## src/rtl/mmio_uart_pkg.sv

```systemverilog
`default_nettype none
// ============================================================================
// Module  : mmio_uart_pkg
// Brief   : Shared types and register map for the memory-mapped UART TX.
// Revision: 1.0
// ============================================================================
package mmio_uart_pkg;

    typedef enum logic [1:0] {
        IDLE  = 2'd0,
        START = 2'd1,
        DATA  = 2'd2,
        STOP  = 2'd3
    } uart_state_t;

    localparam logic [1:0] UART_DATA   = 2'd0;
    localparam logic [1:0] UART_STATUS = 2'd1;
    localparam logic [1:0] UART_DIVL   = 2'd2;
    localparam logic [1:0] UART_DIVH   = 2'd3;

    localparam int STAT_BUSY    = 0;
    localparam int STAT_FULL    = 1;
    localparam int STAT_EMPTY   = 2;
    localparam int STAT_OVF     = 3;
    localparam int STAT_CNT_LSB = 4;

    // A zero divisor would stall the bit counter, so it runs at one clock per bit.
    function automatic logic [15:0] eff_div(input logic [15:0] d);
        return (d == 16'd0) ? 16'd1 : d;
    endfunction

endpackage
`default_nettype wire

```

## src/rtl/mmio_uart_tx_sync_fifo.sv

```systemverilog
`default_nettype none
// ============================================================================
// Module  : sync_fifo
// Brief   : Single-clock FIFO; a push into a full FIFO succeeds if a pop
//           happens in the same cycle.
// Revision: 1.0
// ============================================================================
module sync_fifo #(
    parameter int WIDTH = 8,
    parameter int DEPTH = 8
) (
    input  logic                     clk,
    input  logic                     rst,
    input  logic                     push,
    input  logic                     pop,
    input  logic [WIDTH-1:0]         din,
    output logic [WIDTH-1:0]         dout,
    output logic                     full,
    output logic                     empty,
    output logic [$clog2(DEPTH):0]   count
);

    localparam int AW = $clog2(DEPTH);
    localparam logic [AW:0] FULL_CNT = (AW+1)'(DEPTH);

    logic [WIDTH-1:0] mem [DEPTH];
    logic [AW-1:0]    wptr;
    logic [AW-1:0]    rptr;
    logic             do_push;
    logic             do_pop;

    assign full    = (count == FULL_CNT);
    assign empty   = (count == '0);
    assign do_pop  = pop & ~empty;
    assign do_push = push & (~full | do_pop);
    assign dout    = mem[rptr];

    always_ff @(posedge clk) begin
        if (do_push) begin
            mem[wptr] <= din;
        end
    end

    always_ff @(posedge clk) begin
        if (rst) begin
            wptr  <= '0;
            rptr  <= '0;
            count <= '0;
        end else begin
            if (do_push) begin
                wptr <= wptr + 1'b1;
            end
            if (do_pop) begin
                rptr <= rptr + 1'b1;
            end
            count <= count + (AW+1)'(do_push) - (AW+1)'(do_pop);
        end
    end

endmodule
`default_nettype wire

```

## src/rtl/mmio_uart_tx.sv

```systemverilog
`default_nettype none
// ============================================================================
// Module  : mmio_uart_tx
// Brief   : Bus-mapped 8N1 UART transmitter with TX FIFO and divisor register.
// Revision: 1.0
// ============================================================================
module mmio_uart_tx
    import mmio_uart_pkg::*;
#(
    parameter logic [15:0] BASE_ADDR   = 16'hD000,
    parameter int          FIFO_DEPTH  = 8,
    parameter logic [15:0] DEFAULT_DIV = 16'd104
) (
    input  logic        clk,
    input  logic        rst,
    input  logic [15:0] addr,
    input  logic        rW,
    input  logic [7:0]  wdata,
    output logic [7:0]  rdata,
    output logic        sel,
    output logic        txd,
    output logic        tx_idle
);

    localparam int CW = $clog2(FIFO_DEPTH) + 1;

    logic [1:0]    offset;
    logic          wr_stb;
    logic          push_req;
    logic          push_ok;
    logic          fifo_pop;
    logic [7:0]    fifo_dout;
    logic          fifo_full;
    logic          fifo_empty;
    logic [CW-1:0] fifo_count;
    logic [CW-1:0] count_next;
    logic [4:0]    cnt_ext;
    logic [3:0]    count_sat;
    logic [7:0]    status;

    logic [15:0]   div_reg;
    logic          overflow;

    uart_state_t   state, state_n;
    logic [7:0]    shreg, shreg_n;
    logic [2:0]    bit_idx, bit_idx_n;
    logic [15:0]   bit_cnt, bit_cnt_n;
    logic [15:0]   frame_div, frame_div_n;
    logic          txd_n;
    logic          tx_idle_n;
    logic          bit_done;
    logic          load;

    assign sel      = (addr[15:2] == BASE_ADDR[15:2]);
    assign offset   = addr[1:0];
    assign wr_stb   = sel & ~rW;
    assign push_req = wr_stb & (offset == UART_DATA);
    assign push_ok  = push_req & (~fifo_full | fifo_pop);

    sync_fifo #(
        .WIDTH (8),
        .DEPTH (FIFO_DEPTH)
    ) u_fifo (
        .clk   (clk),
        .rst   (rst),
        .push  (push_req),
        .pop   (fifo_pop),
        .din   (wdata),
        .dout  (fifo_dout),
        .full  (fifo_full),
        .empty (fifo_empty),
        .count (fifo_count)
    );

    always_ff @(posedge clk) begin
        if (rst) begin
            div_reg  <= DEFAULT_DIV;
            overflow <= 1'b0;
        end else begin
            if (wr_stb) begin
                case (offset)
                    UART_DIVL:   div_reg[7:0]  <= wdata;
                    UART_DIVH:   div_reg[15:8] <= wdata;
                    UART_STATUS: overflow      <= 1'b0;
                    default:     ;
                endcase
            end
            if (push_req && fifo_full && !fifo_pop) begin
                overflow <= 1'b1;
            end
        end
    end

    assign cnt_ext   = 5'(fifo_count);
    assign count_sat = cnt_ext[4] ? 4'hF : cnt_ext[3:0];

    always_comb begin
        status                         = 8'h00;
        status[STAT_BUSY]              = (state != IDLE);
        status[STAT_FULL]              = fifo_full;
        status[STAT_EMPTY]             = fifo_empty;
        status[STAT_OVF]               = overflow;
        status[STAT_CNT_LSB +: 4]      = count_sat;
    end

    always_comb begin
        rdata = 8'h00;
        if (sel) begin
            case (offset)
                UART_STATUS: rdata = status;
                UART_DIVL:   rdata = div_reg[7:0];
                UART_DIVH:   rdata = div_reg[15:8];
                default:     rdata = 8'h00;
            endcase
        end
    end

    assign bit_done = (bit_cnt == 16'd0);

    always_comb begin
        state_n     = state;
        txd_n       = txd;
        shreg_n     = shreg;
        bit_idx_n   = bit_idx;
        bit_cnt_n   = bit_done ? (frame_div - 16'd1) : (bit_cnt - 16'd1);
        frame_div_n = frame_div;
        load        = 1'b0;
        case (state)
            IDLE: begin
                bit_cnt_n = bit_cnt;
                load      = ~fifo_empty;
            end
            START: begin
                if (bit_done) begin
                    state_n   = DATA;
                    txd_n     = shreg[0];
                    bit_idx_n = 3'd0;
                end
            end
            DATA: begin
                if (bit_done) begin
                    if (bit_idx == 3'd7) begin
                        state_n = STOP;
                        txd_n   = 1'b1;
                    end else begin
                        bit_idx_n = bit_idx + 3'd1;
                        shreg_n   = shreg >> 1;
                        txd_n     = shreg[1];
                    end
                end
            end
            STOP: begin
                if (bit_done) begin
                    if (!fifo_empty) begin
                        load = 1'b1;
                    end else begin
                        state_n = IDLE;
                    end
                end
            end
        endcase
        // Frame start: the divisor is sampled here so mid-frame writes wait.
        if (load) begin
            state_n     = START;
            txd_n       = 1'b0;
            shreg_n     = fifo_dout;
            bit_idx_n   = 3'd0;
            frame_div_n = eff_div(div_reg);
            bit_cnt_n   = eff_div(div_reg) - 16'd1;
        end
    end

    assign fifo_pop   = load;
    assign count_next = fifo_count + CW'(push_ok) - CW'(fifo_pop);
    assign tx_idle_n  = (state_n == IDLE) && (count_next == '0);

    always_ff @(posedge clk) begin
        if (rst) begin
            state     <= IDLE;
            txd       <= 1'b1;
            tx_idle   <= 1'b1;
            shreg     <= 8'h00;
            bit_idx   <= 3'd0;
            bit_cnt   <= 16'd0;
            frame_div <= 16'd1;
        end else begin
            state     <= state_n;
            txd       <= txd_n;
            tx_idle   <= tx_idle_n;
            shreg     <= shreg_n;
            bit_idx   <= bit_idx_n;
            bit_cnt   <= bit_cnt_n;
            frame_div <= frame_div_n;
        end
    end

endmodule
`default_nettype wire

```

## config.mk

```make
export PLATFORM = asap7
export DESIGN_NAME = mmio_uart_tx
export DESIGN_NICKNAME = d
export VERILOG_FILES = /design/src/rtl/mmio_uart_pkg.sv /design/src/rtl/mmio_uart_tx_sync_fifo.sv /design/src/rtl/mmio_uart_tx.sv
export SDC_FILE = /design/constraint.sdc
export NUM_CORES = 1
export LEC_CHECK = 0
export ABC_AREA = 1
export BUFFER_PORTS_ARGS = -buffer_cell BUFx3_ASAP7_75t_R
export CAP_MARGIN = 10
export CORE_MARGIN = 1
export CORE_UTILIZATION = 35
export CORNER = WC
export CTS_CLUSTER_SIZE = 40
export DETAILED_ROUTE_END_ITERATION = 8
export PLACE_DENSITY = 0.53
export SLEW_MARGIN = 0
export SYNTH_ARGS = -nofsm -noshare
export SYNTH_HDL_FRONTEND = slang
export SYNTH_HIERARCHICAL = 1
export SYNTH_MINIMUM_KEEP_SIZE = 0
export SYNTH_SLANG_ARGS = --single-unit
```

## constraint.sdc

```tcl
# times in ps, capacitances in fF
create_clock -name clk -period 1420 [get_ports clk]
set_clock_uncertainty 10 [all_clocks]
set_input_delay 355 -clock clk [delete_from_list [all_inputs] [get_ports clk]]
set_output_delay 355 -clock clk [all_outputs]
set_load 5 [all_outputs]
```

==> results of run 1 <==
how the worst min path moves through the flow:
stage / start / slack [ps] / cells past startpoint / end
2_1_floorplan: u_fifo/mem[3][0] / 63 / 1 / u_fifo/mem[3][0]
3_3_place_gp: u_fifo/mem[5][4] / 65 / 1 / u_fifo/mem[5][4]
3_5_place_dp: u_fifo/mem[5][0] / 66 / 1 / u_fifo/mem[5][0]
4_1_cts: u_fifo/mem[5][5] / 66 / 1 / u_fifo/mem[5][5]
5_1_grt: u_fifo/mem[2][1] / 67 / 1 / u_fifo/mem[2][1]
6_report: u_fifo/mem[3][4] / 66 / 1 / u_fifo/mem[3][4]
stage by stage:
step           std cells  hold WS [ps]
6_report            1093          65.6
5_1_grt             1093          67.4
4_1_cts             1093          66.4
3_5_place_dp        1062          66.2
3_3_place_gp        1062          65.4
2_1_floorplan        949          62.8
logic make-up after synthesis:
family / Yosys count
AO/OA/AOI/OAI: 309
AND/OR/NAND/NOR: 308
XOR/XNOR: 7
adder cells (fa/ha/maj): 1
flip-flops: 141
buffers and inverters: 183
synthesized netlist by cell type, drive strengths merged:
library cell  instances
FA                    1
OR4                   1
BUF                  70
XOR2                  5
AOI21                38
OR2                   1
AND2                 34
OAI22                 3
OA21                 42
DFFHQN              141
INV                 113
NOR2                 83
AND3                 22
OR3                  14
NOR3                  2
OAI21                86
AO32                  9
NAND3                16
OA211                15
NAND2               134
AND4                  1
AO22                 13
AO221                 1
XNOR2                 2
AO21                 94
OA22                  8
report_power, final:
part | leakage (uW) | switching [uW] | internal, uW
logic | 0.940 | 122 | 87.4
registers | 0.423 | 8.20 | 114
clock network | 0.116 | 40.0 | 59.3
total | 1.48 | 170 | 260
area by class of cell:
type / instances / area (um^2)
fill: 1635 / 207
multi-input combinational: 625 / 63.6
clock inverter: 7 / 0.787
sequential: 141 / 41.1
inverter: 113 / 5.02
timing repair buffer: 49 / 4.13
tap: 134 / 3.91
clock buffer: 24 / 4.91
worst register-to-register path, delay by kind of cell, from the launching register on:
family,cells,stage delay [ps]
AOI/OAI and AO/OA,2,42
xor gates and xnor gates,1,54
buffers and inverters,3,136
DFF,1,116
and+or+nand+nor,8,353
per-layer routing:
| metal | vias up | part of all wire [%] | global-route usage, % | wire, um |
|---|---|---|---|---|
| M7 | - | 0 | 0 | 0 |
| M6 | 0 | 0 | 0 | 0 |
| M5 | 0 | 1.3 | 1.54 | 31 |
| M4 | 22 | 5.5 | 2.14 | 129 |
| M3 | 230 | 46 | 13.4 | 1090 |
| M2 | 4105 | 47 | 17.8 | 1100 |
| M1 | 3094 | - | - | - |
==> flow_summary.json, run 1 <==
{
  "synth_comb_area_leader": "compound AO/OA/AOI/OAI gates",
  "critPathLaunchType": "input pin",
  "worst-setup-path-type": "in -> out",
  "finalPower_uw": 432,
  "largest_reg_flops": 64,
  "cts_setup_buffers": 0,
  "cts_root_buf": "BUFx4",
  "worst-path-stages": 9,
  "status": "complete, no violations",
  "grt_pass1_wl_mm": 3.65,
  "fin_util_pct": 37.4,
  "final_cell_area_um2": 123,
  "powerDensity_mw_per_mm2": 3500,
  "cellLeakagePower_uw": 1.48,
  "initial_utilization_pct": 35.5,
  "slew_viol_final": 0,
  "synthSimpleGateAreaFrac_pct": 24.8,
  "worst-r2r-cell-count": 14,
  "syn_area_um2": 117,
  "min_period_ps": 1040,
  "crit_path_top_delay_cell": "AO21x1",
  "synth_area_leaders": "DFFHQNx1 (35%), NAND2x1 (9.4%), OAI21x1 (8.6%), AO21x1 (7.0%), NOR2x1 (5.8%)",
  "max-clock-path-buffers": 2,
  "synth_fa_ha_area_share_pct": 0.174,
  "antenna_left": 0,
  "nets": 975,
  "setup_tns_ps": 0,
  "post-place-ws_ps": 376,
  "cp_data_arrival_time_ps": 675,
  "syn_area_per_cell_um2": 0.124,
  "wl_mm": 2.35,
  "grt_pass1_vias": 6856,
  "finalSetupViolCount": 0,
  "ctsResizeCount": 0,
  "grt_setup_unrepaired": "no",
  "worstSetupEndpoint": "rdata[0]",
  "area_delta_synth_final_pct": 5.34,
  "fin_crit_sh_pct": 73.3,
  "vias": 7451,
  "worst_path_dominant_cell_family": "compound AO/OA/AOI/OAI gates",
  "rrSetupSlack_ps": 683,
  "ys_warn_count": 33,
  "ioPinCount": 38,
  "rows": 67,
  "port_buffers": 37,
  "drt_iter0_markers": 157,
  "drtPass1Iterations": 3,
  "overflow": 0,
  "synth.yosys.seq_area_share_pct": 35.1,
  "r2r_end": "bit_cnt[7]",
  "netlist_instances": 949,
  "irDropWorstVdd_v": 0.000941,
  "layout_commonest_cell": "DFFHQNx1",
  "place_hpwl_mm": 1.66,
  "gp_congestion": 0.543,
  "crit_chain": "BUFx3, INVx1, AND4x1, AND3x1, AND2x2, INVx1, AO21x1, AOI21x1, BUFx3",
  "cts.sinks": 141,
  "dpl-instance-area_um2": 118,
  "fmax_ghz": 0.961,
  "max_cap_violations": 0,
  "layout_common_cells": "DFFHQNx1 (141), NAND2x1 (126), INVx1 (109), AO21x1 (94), OAI21x1 (86)",
  "synth_compound_area_share_pct": 28.3,
  "grt_start_max_net_pins": 36,
  "r2r_start": "u_fifo/count[2]",
  "antenna_cells": 0,
  "htreeDepth": 4,
  "synth_area_leader_cell": "DFFHQNx1",
  "worstMarginPinSlew_ps": 257,
  "clock_latency_ps": 127,
  "cts_tree": "built",
  "syn_nets": 977,
  "path_buf_inv": 4,
  "path_clk_slew_ps": 23,
  "ys_ff_latch": 141,
  "route.detailed.wl_per_inst_um": 2.15,
  "cp_max_fo": 8,
  "synthXorXnorAreaFrac_pct": 0.958,
  "hold_viol": 0,
  "crit_path_end_kind": "primary output",
  "worstPathRequired_ps": 1055,
  "grt_usage_pct": 7.15,
  "startpoint": "addr[3]",
  "synth_top_area_share_pct": 35.1,
  "cts_buffers": 17,
  "core_um2": 330,
  "route.detailed.drc": 0,
  "worst_slack_ps": 380,
  "hold_buffers": 0,
  "cpPeakStageDelay_ps": 81,
  "max_slew_margin_pct": 19.8,
  "viasPerCell": 6.82,
  "drive_gt1_share_pct": 21.3,
  "dieArea_um2": 412,
  "dieHeight_um": 20.3,
  "ys_types": 34,
  "largest-register": "u_fifo/mem",
  "die_w_um": 20.3,
  "hp-class": "reg -> reg"
}
Power figures use the tool's default switching activity.
==> inputs of run 2 (changes only) <==
Settings changed: PLACE_DENSITY 0.53 to 0.55.
Clock period 1420 ps to 850 ps, I/O delays scaled along.
==> run 2 against run 1 <==
Compared with the run above:
- global-route usage down 0.096 points
- die area unchanged
- critical path depth down 1
- sequential power up 67%
- via count up 0.68%
- clock-buffer cell count unchanged
- critical path type unchanged
- largest power group unchanged
- highest routed layer unchanged
==> flow_summary.json, run 2 (synthesis results as in run 1) <==
{
  "status": "complete, no violations",
  "wl_mm": 2.32,
  "cp_data_arrival_time_ps": 531,
  "grt-busiest-layer": "M2",
  "port_buffers": 37,
  "fin_util_pct": 37.6,
  "hp-class": "reg -> reg",
  "irDropWorstVdd_v": 0.00225,
  "hold_buffers": 0,
  "grt_usage_pct": 7.06,
  "path_clk_slew_ps": 24,
  "cts_setup_buffers": 0,
  "startpoint": "addr[6]",
  "ctsResizeCount": 0,
  "overflow": 0,
  "p_sw_share_pct": 39.0,
  "area_delta_synth_final_pct": 5.96,
  "cellLeakagePower_uw": 1.50,
  "hold_viol": 0,
  "max_cap_violations": 0,
  "finalSetupViolCount": 0,
  "max_slew_margin_pct": 32.4,
  "worstPathRequired_ps": 628,
  "rrSetupSlack_ps": 133,
  "max-clock-path-buffers": 2,
  "fin_crit_sh_pct": 88.6,
  "antenna_left": 0,
  "pwr-share-comb_pct": 48.1,
  "core_um2": 330,
  "largest-register": "u_fifo/mem",
  "viasPerCell": 6.83,
  "drive_gt1_share_pct": 21.8,
  "r2r_start": "u_fifo/count[2]",
  "place_inst": 1066,
  "ioPinCount": 38,
  "die_w_um": 20.3,
  "pwr-share-clk_pct": 23.9,
  "m2_usage_pct": 16.9,
  "grt_start_max_net_pins": 36,
  "use_m4_pct": 2.17,
  "hold_start": "u_fifo/mem[3][4]",
  "htreeDepth": 4,
  "post-place-ws_ps": 93.7,
  "route.detailed.drc": 0,
  "seq_power_share_pct": 28.1,
  "cp_max_fo": 8,
  "crit_path_end_kind": "primary output",
  "layout_commonest_cell": "DFFHQNx1",
  "setup_tns_ps": 0,
  "final_cell_area_um2": 124,
  "dpl-instance-area_um2": 118,
  "drt_iter0_markers": 82,
  "nets": 979,
  "slew_viol_final": 0,
  "stdcell_count": 1098,
  "place_hpwl_mm": 1.65,
  "antenna_cells": 0,
  "cts_buffers": 17,
  "grtUsagem3_pct": 13.8,
  "critPathLaunchType": "input pin",
  "dieHeight_um": 20.3,
  "worst_slack_ps": 96.8,
  "rows": 67,
  "grt_pass1_wl_mm": 3.63,
  "worstMarginPinSlew_ps": 216,
  "initial_utilization_pct": 35.5,
  "route.detailed.wl_per_inst_um": 2.11,
  "drtPass1Iterations": 3,
  "fmax_ghz": 1.33,
  "cts.sinks": 141,
  "powerDensity_mw_per_mm2": 5850,
  "clock_latency_ps": 127,
  "min_period_ps": 753,
  "dieArea_um2": 412,
  "vias": 7502,
  "cts_root_buf": "BUFx4",
  "gp_congestion": 0.551,
  "p_switching_uw": 283,
  "p_int_uw": 442,
  "layout_common_cells": "DFFHQNx1 (141), NAND2x1 (126), INVx1 (108), AO21x1 (94), OAI21x1 (86)",
  "grt_setup_unrepaired": "no",
  "largest_reg_flops": 64,
  "cts_tree": "built",
  "worst-setup-path-type": "in -> out",
  "grt_pass1_vias": 6995
}
run 2: changes by cell type in the layout (fill, tap and decap cells not counted):
cell and change:
INVx2 +1, INVx5 +1, BUFx2 -3, BUFx5 +1
BUFx24 +1, INVx6 -3, BUFx4f -1, INVx3 +3
BUFx3 +6, INVx1 -1
run 2: worst max-delay path, stage by stage:
cell     delay, ps
BUFx3           21
OR4x1           64
NOR3x1          18
AND2x2          34
INVx1           20
AO21x1          82
AOI21x1         33
BUFx3           43
run 2: worst paths after layout:
kind                      endpoint  cells after the start
setup reg to reg        bit_cnt[7]                     13
hold / removal    u_fifo/mem[3][4]                      1
setup / recovery          rdata[0]                      8
hold reg to reg   u_fifo/mem[3][4]                      1
run 2: area by class of cell:
class | instances | area [um^2]
clock buffer | 24 | 5.23
clock inverter | 8 | 0.758
fill | 1641 | 206
inverter | 113 | 5.03
multi-input combinational | 625 | 63.6
sequential | 141 | 41.1
tap | 134 | 3.91
timing repair buffer | 53 | 4.55
run 2: stage by stage:
stage	hold WS (ps)	power (uW)
after CTS	66.1	732
after global placement	64.9	561
final	65.0	727
after detailed placement	65.8	561
after global routing	67.2	755
after floorplan	62.8	530
run 2: layer usage:
metal / wire (um) / vias up
M3: 1110 / 225
M6: 0 / 0
M2: 1050 / 4147
M4: 127 / 27
M1: - / 3103
M7: 0 / -
M5: 28 / 0
run 2: power groups by stage:
stage,registers [uW],logic (uW),clock network (uW)
final,204,349,174
after global routing,205,369,181
after floorplan,208,322,0
after CTS,204,352,176
after global placement,210,351,0
after detailed placement,209,351,0
==> inputs of run 3 (changes only) <==
Settings changed: CORE_MARGIN 1 to 0.5, SKIP_LAST_GASP set to 1.
==> run 3 against run 2 <==
Compared with the run above:
- critical path depth increased by 1
- register-to-register slack got worse by 4 ps
- setup slack got worse by 1.5 ps
- wire length decreased by 0.17%
- design area increased by 0.28%
- hold slack improved by 0.42 ps
- largest cell class unchanged
- largest power group unchanged
==> flow_summary.json, run 3 (synthesis results as in run 1) <==
{
  "grt_start_max_net_pins": 36,
  "critPathLaunchType": "input pin",
  "grt_usage_pct": 8.00,
  "path_clk_slew_ps": 24,
  "layout_common_cells": "DFFHQNx1 (141), NAND2x1 (126), INVx1 (108), AO21x1 (94), OAI21x1 (86)",
  "worst-setup-path-type": "in -> out",
  "gp_congestion": 0.543,
  "worst-r2r-cell-count": 13,
  "antenna_cells": 0,
  "place_inst": 1066,
  "layout_commonest_cell": "DFFHQNx1",
  "cts_buffers": 17,
  "setup_tns_ps": 0,
  "ctsResizeCount": 0,
  "wl_m3_mm": 1.11,
  "fin_crit_sh_pct": 88.8,
  "max_slew_margin_pct": 22.6,
  "place_hpwl_mm": 1.65,
  "cpPeakStageDelay_ps": 83,
  "viasPerCell": 6.81,
  "worst_slack_ps": 95.3,
  "dieHeight_um": 19.3,
  "antenna_left": 0,
  "drtPass1Iterations": 4,
  "finalSetupViolCount": 0,
  "overflow": 0,
  "worst_path_dominant_cell_family": "compound AO/OA/AOI/OAI gates",
  "htreeDepth": 4,
  "cts.sinks": 141,
  "dieArea_um2": 372,
  "hold_buffers": 0,
  "drive_gt1_share_pct": 21.7,
  "rows": 67,
  "cts_tree": "built",
  "ioPinCount": 38,
  "initial_utilization_pct": 35.5,
  "max-clock-path-buffers": 2,
  "die_w_um": 19.3,
  "worstPathRequired_ps": 628,
  "cts_root_buf": "BUFx4",
  "clock_latency_ps": 129,
  "crit_path_end_kind": "primary output",
  "n_fill_cell": 1641,
  "hold_viol": 0,
  "hp-class": "reg -> reg",
  "nets": 979,
  "cts_setup_buffers": 0,
  "max_cap_violations": 0,
  "cellLeakagePower_uw": 1.51,
  "hold_depth": 1,
  "cp_data_arrival_time_ps": 532,
  "powerDensity_mw_per_mm2": 5880,
  "port_buffers": 37,
  "stdcell_count": 1097,
  "largest-register": "u_fifo/mem",
  "drt_iter0_markers": 138,
  "largest_reg_flops": 64,
  "grt_pass1_vias": 7078,
  "post-place-ws_ps": 93.3,
  "cp_max_fo": 8,
  "worst-path-stages": 9,
  "area_delta_synth_final_pct": 6.26,
  "crit_path_top_delay_cell": "AO21x1",
  "route.detailed.drc": 0,
  "grt_setup_unrepaired": "no",
  "slew_viol_final": 0,
  "wl_mm": 2.31,
  "route.detailed.wl_per_inst_um": 2.11,
  "wl_m4_um": 96,
  "fmax_ghz": 1.33,
  "grt_pass1_wl_mm": 3.65,
  "m2Wirelength_mm": 1.07,
  "status": "complete, no violations",
  "vias": 7468,
  "path_buf_inv": 4,
  "crit_chain": "BUFx3, INVx1, AND4x1, AND3x1, AND2x2, INVx1, AO21x1, AOI21x1, BUFx3",
  "worstMarginPinSlew_ps": 248,
  "core_um2": 330,
  "irDropWorstVdd_v": 0.00226,
  "min_period_ps": 755
}
run 3: cell count changes in the layout (fill, tap and decap cells not counted):
| cell | previous run | this run |
|---|---|---|
| BUFx3 | 44 | 45 |
| CKINVDCx5p33 | 0 | 1 |
| BUFx24 | 3 | 4 |
| INVx3 | 4 | 5 |
| INVx6 | 2 | 1 |
| INVx5 | 3 | 2 |
| BUFx10 | 18 | 17 |
| BUFx2 | 10 | 8 |
run 3: worst paths after layout:
| path | start | to | slack, ps |
|---|---|---|---|
| worst max-delay path | addr[3] | rdata[0] | 95 |
| worst min-delay path | u_fifo/mem[5][4] | u_fifo/mem[5][4] | 65 |
| worst max register to register | u_fifo/count[2] | bit_cnt[7] | 128 |
| worst min register to register | u_fifo/mem[5][4] | u_fifo/mem[5][4] | 65 |
run 3: area by class of cell:
type | count | area, um^2 | share of cell area, %
Multi-Input combinational cell | 625 | 63.6 | 51.1
Sequential cell | 141 | 41.1 | 33.0
Clock buffer | 23 | 5.39 | 4.33
Inverter | 113 | 5.03 | 4.04
Timing Repair Buffer | 53 | 4.56 | 3.66
Tap cell | 134 | 3.91 | 3.14
Clock inverter | 8 | 0.933 | 0.749
run 3: metal layers:
| metal | part of all wire (%) | up-vias | track usage, % |
|---|---|---|---|
| M1 | - | 3102 | - |
| M2 | 46 | 4127 | 19.4 |
| M3 | 48 | 206 | 15.7 |
| M4 | 4.1 | 33 | 1.96 |
| M5 | 1.5 | 0 | 1.97 |
| M6 | 0 | 0 | 0 |
| M7 | 0 | - | 0 |
run 3: where the power goes:
| group | internal, uW | leakage [uW] | total [uW] | switching (uW) |
|---|---|---|---|---|
| combinational | 146 | 0.959 | 349 | 202 |
| clock | 111 | 0.126 | 177 | 66.6 |
| sequential | 190 | 0.423 | 205 | 15.1 |
| total | 446 | 1.51 | 732 | 284 |
run 3: through the flow:
step	hold WS, ps	util (%)	instance area [um^2]	power, uW
2_1_floorplan	62.8	-	117	530
3_3_place_gp	65.1	35.8	118	561
3_5_place_dp	66.0	35.8	118	561
4_1_cts	66.2	37.7	125	736
5_1_grt	68.2	37.7	125	761
6_report	65.4	37.7	125	732
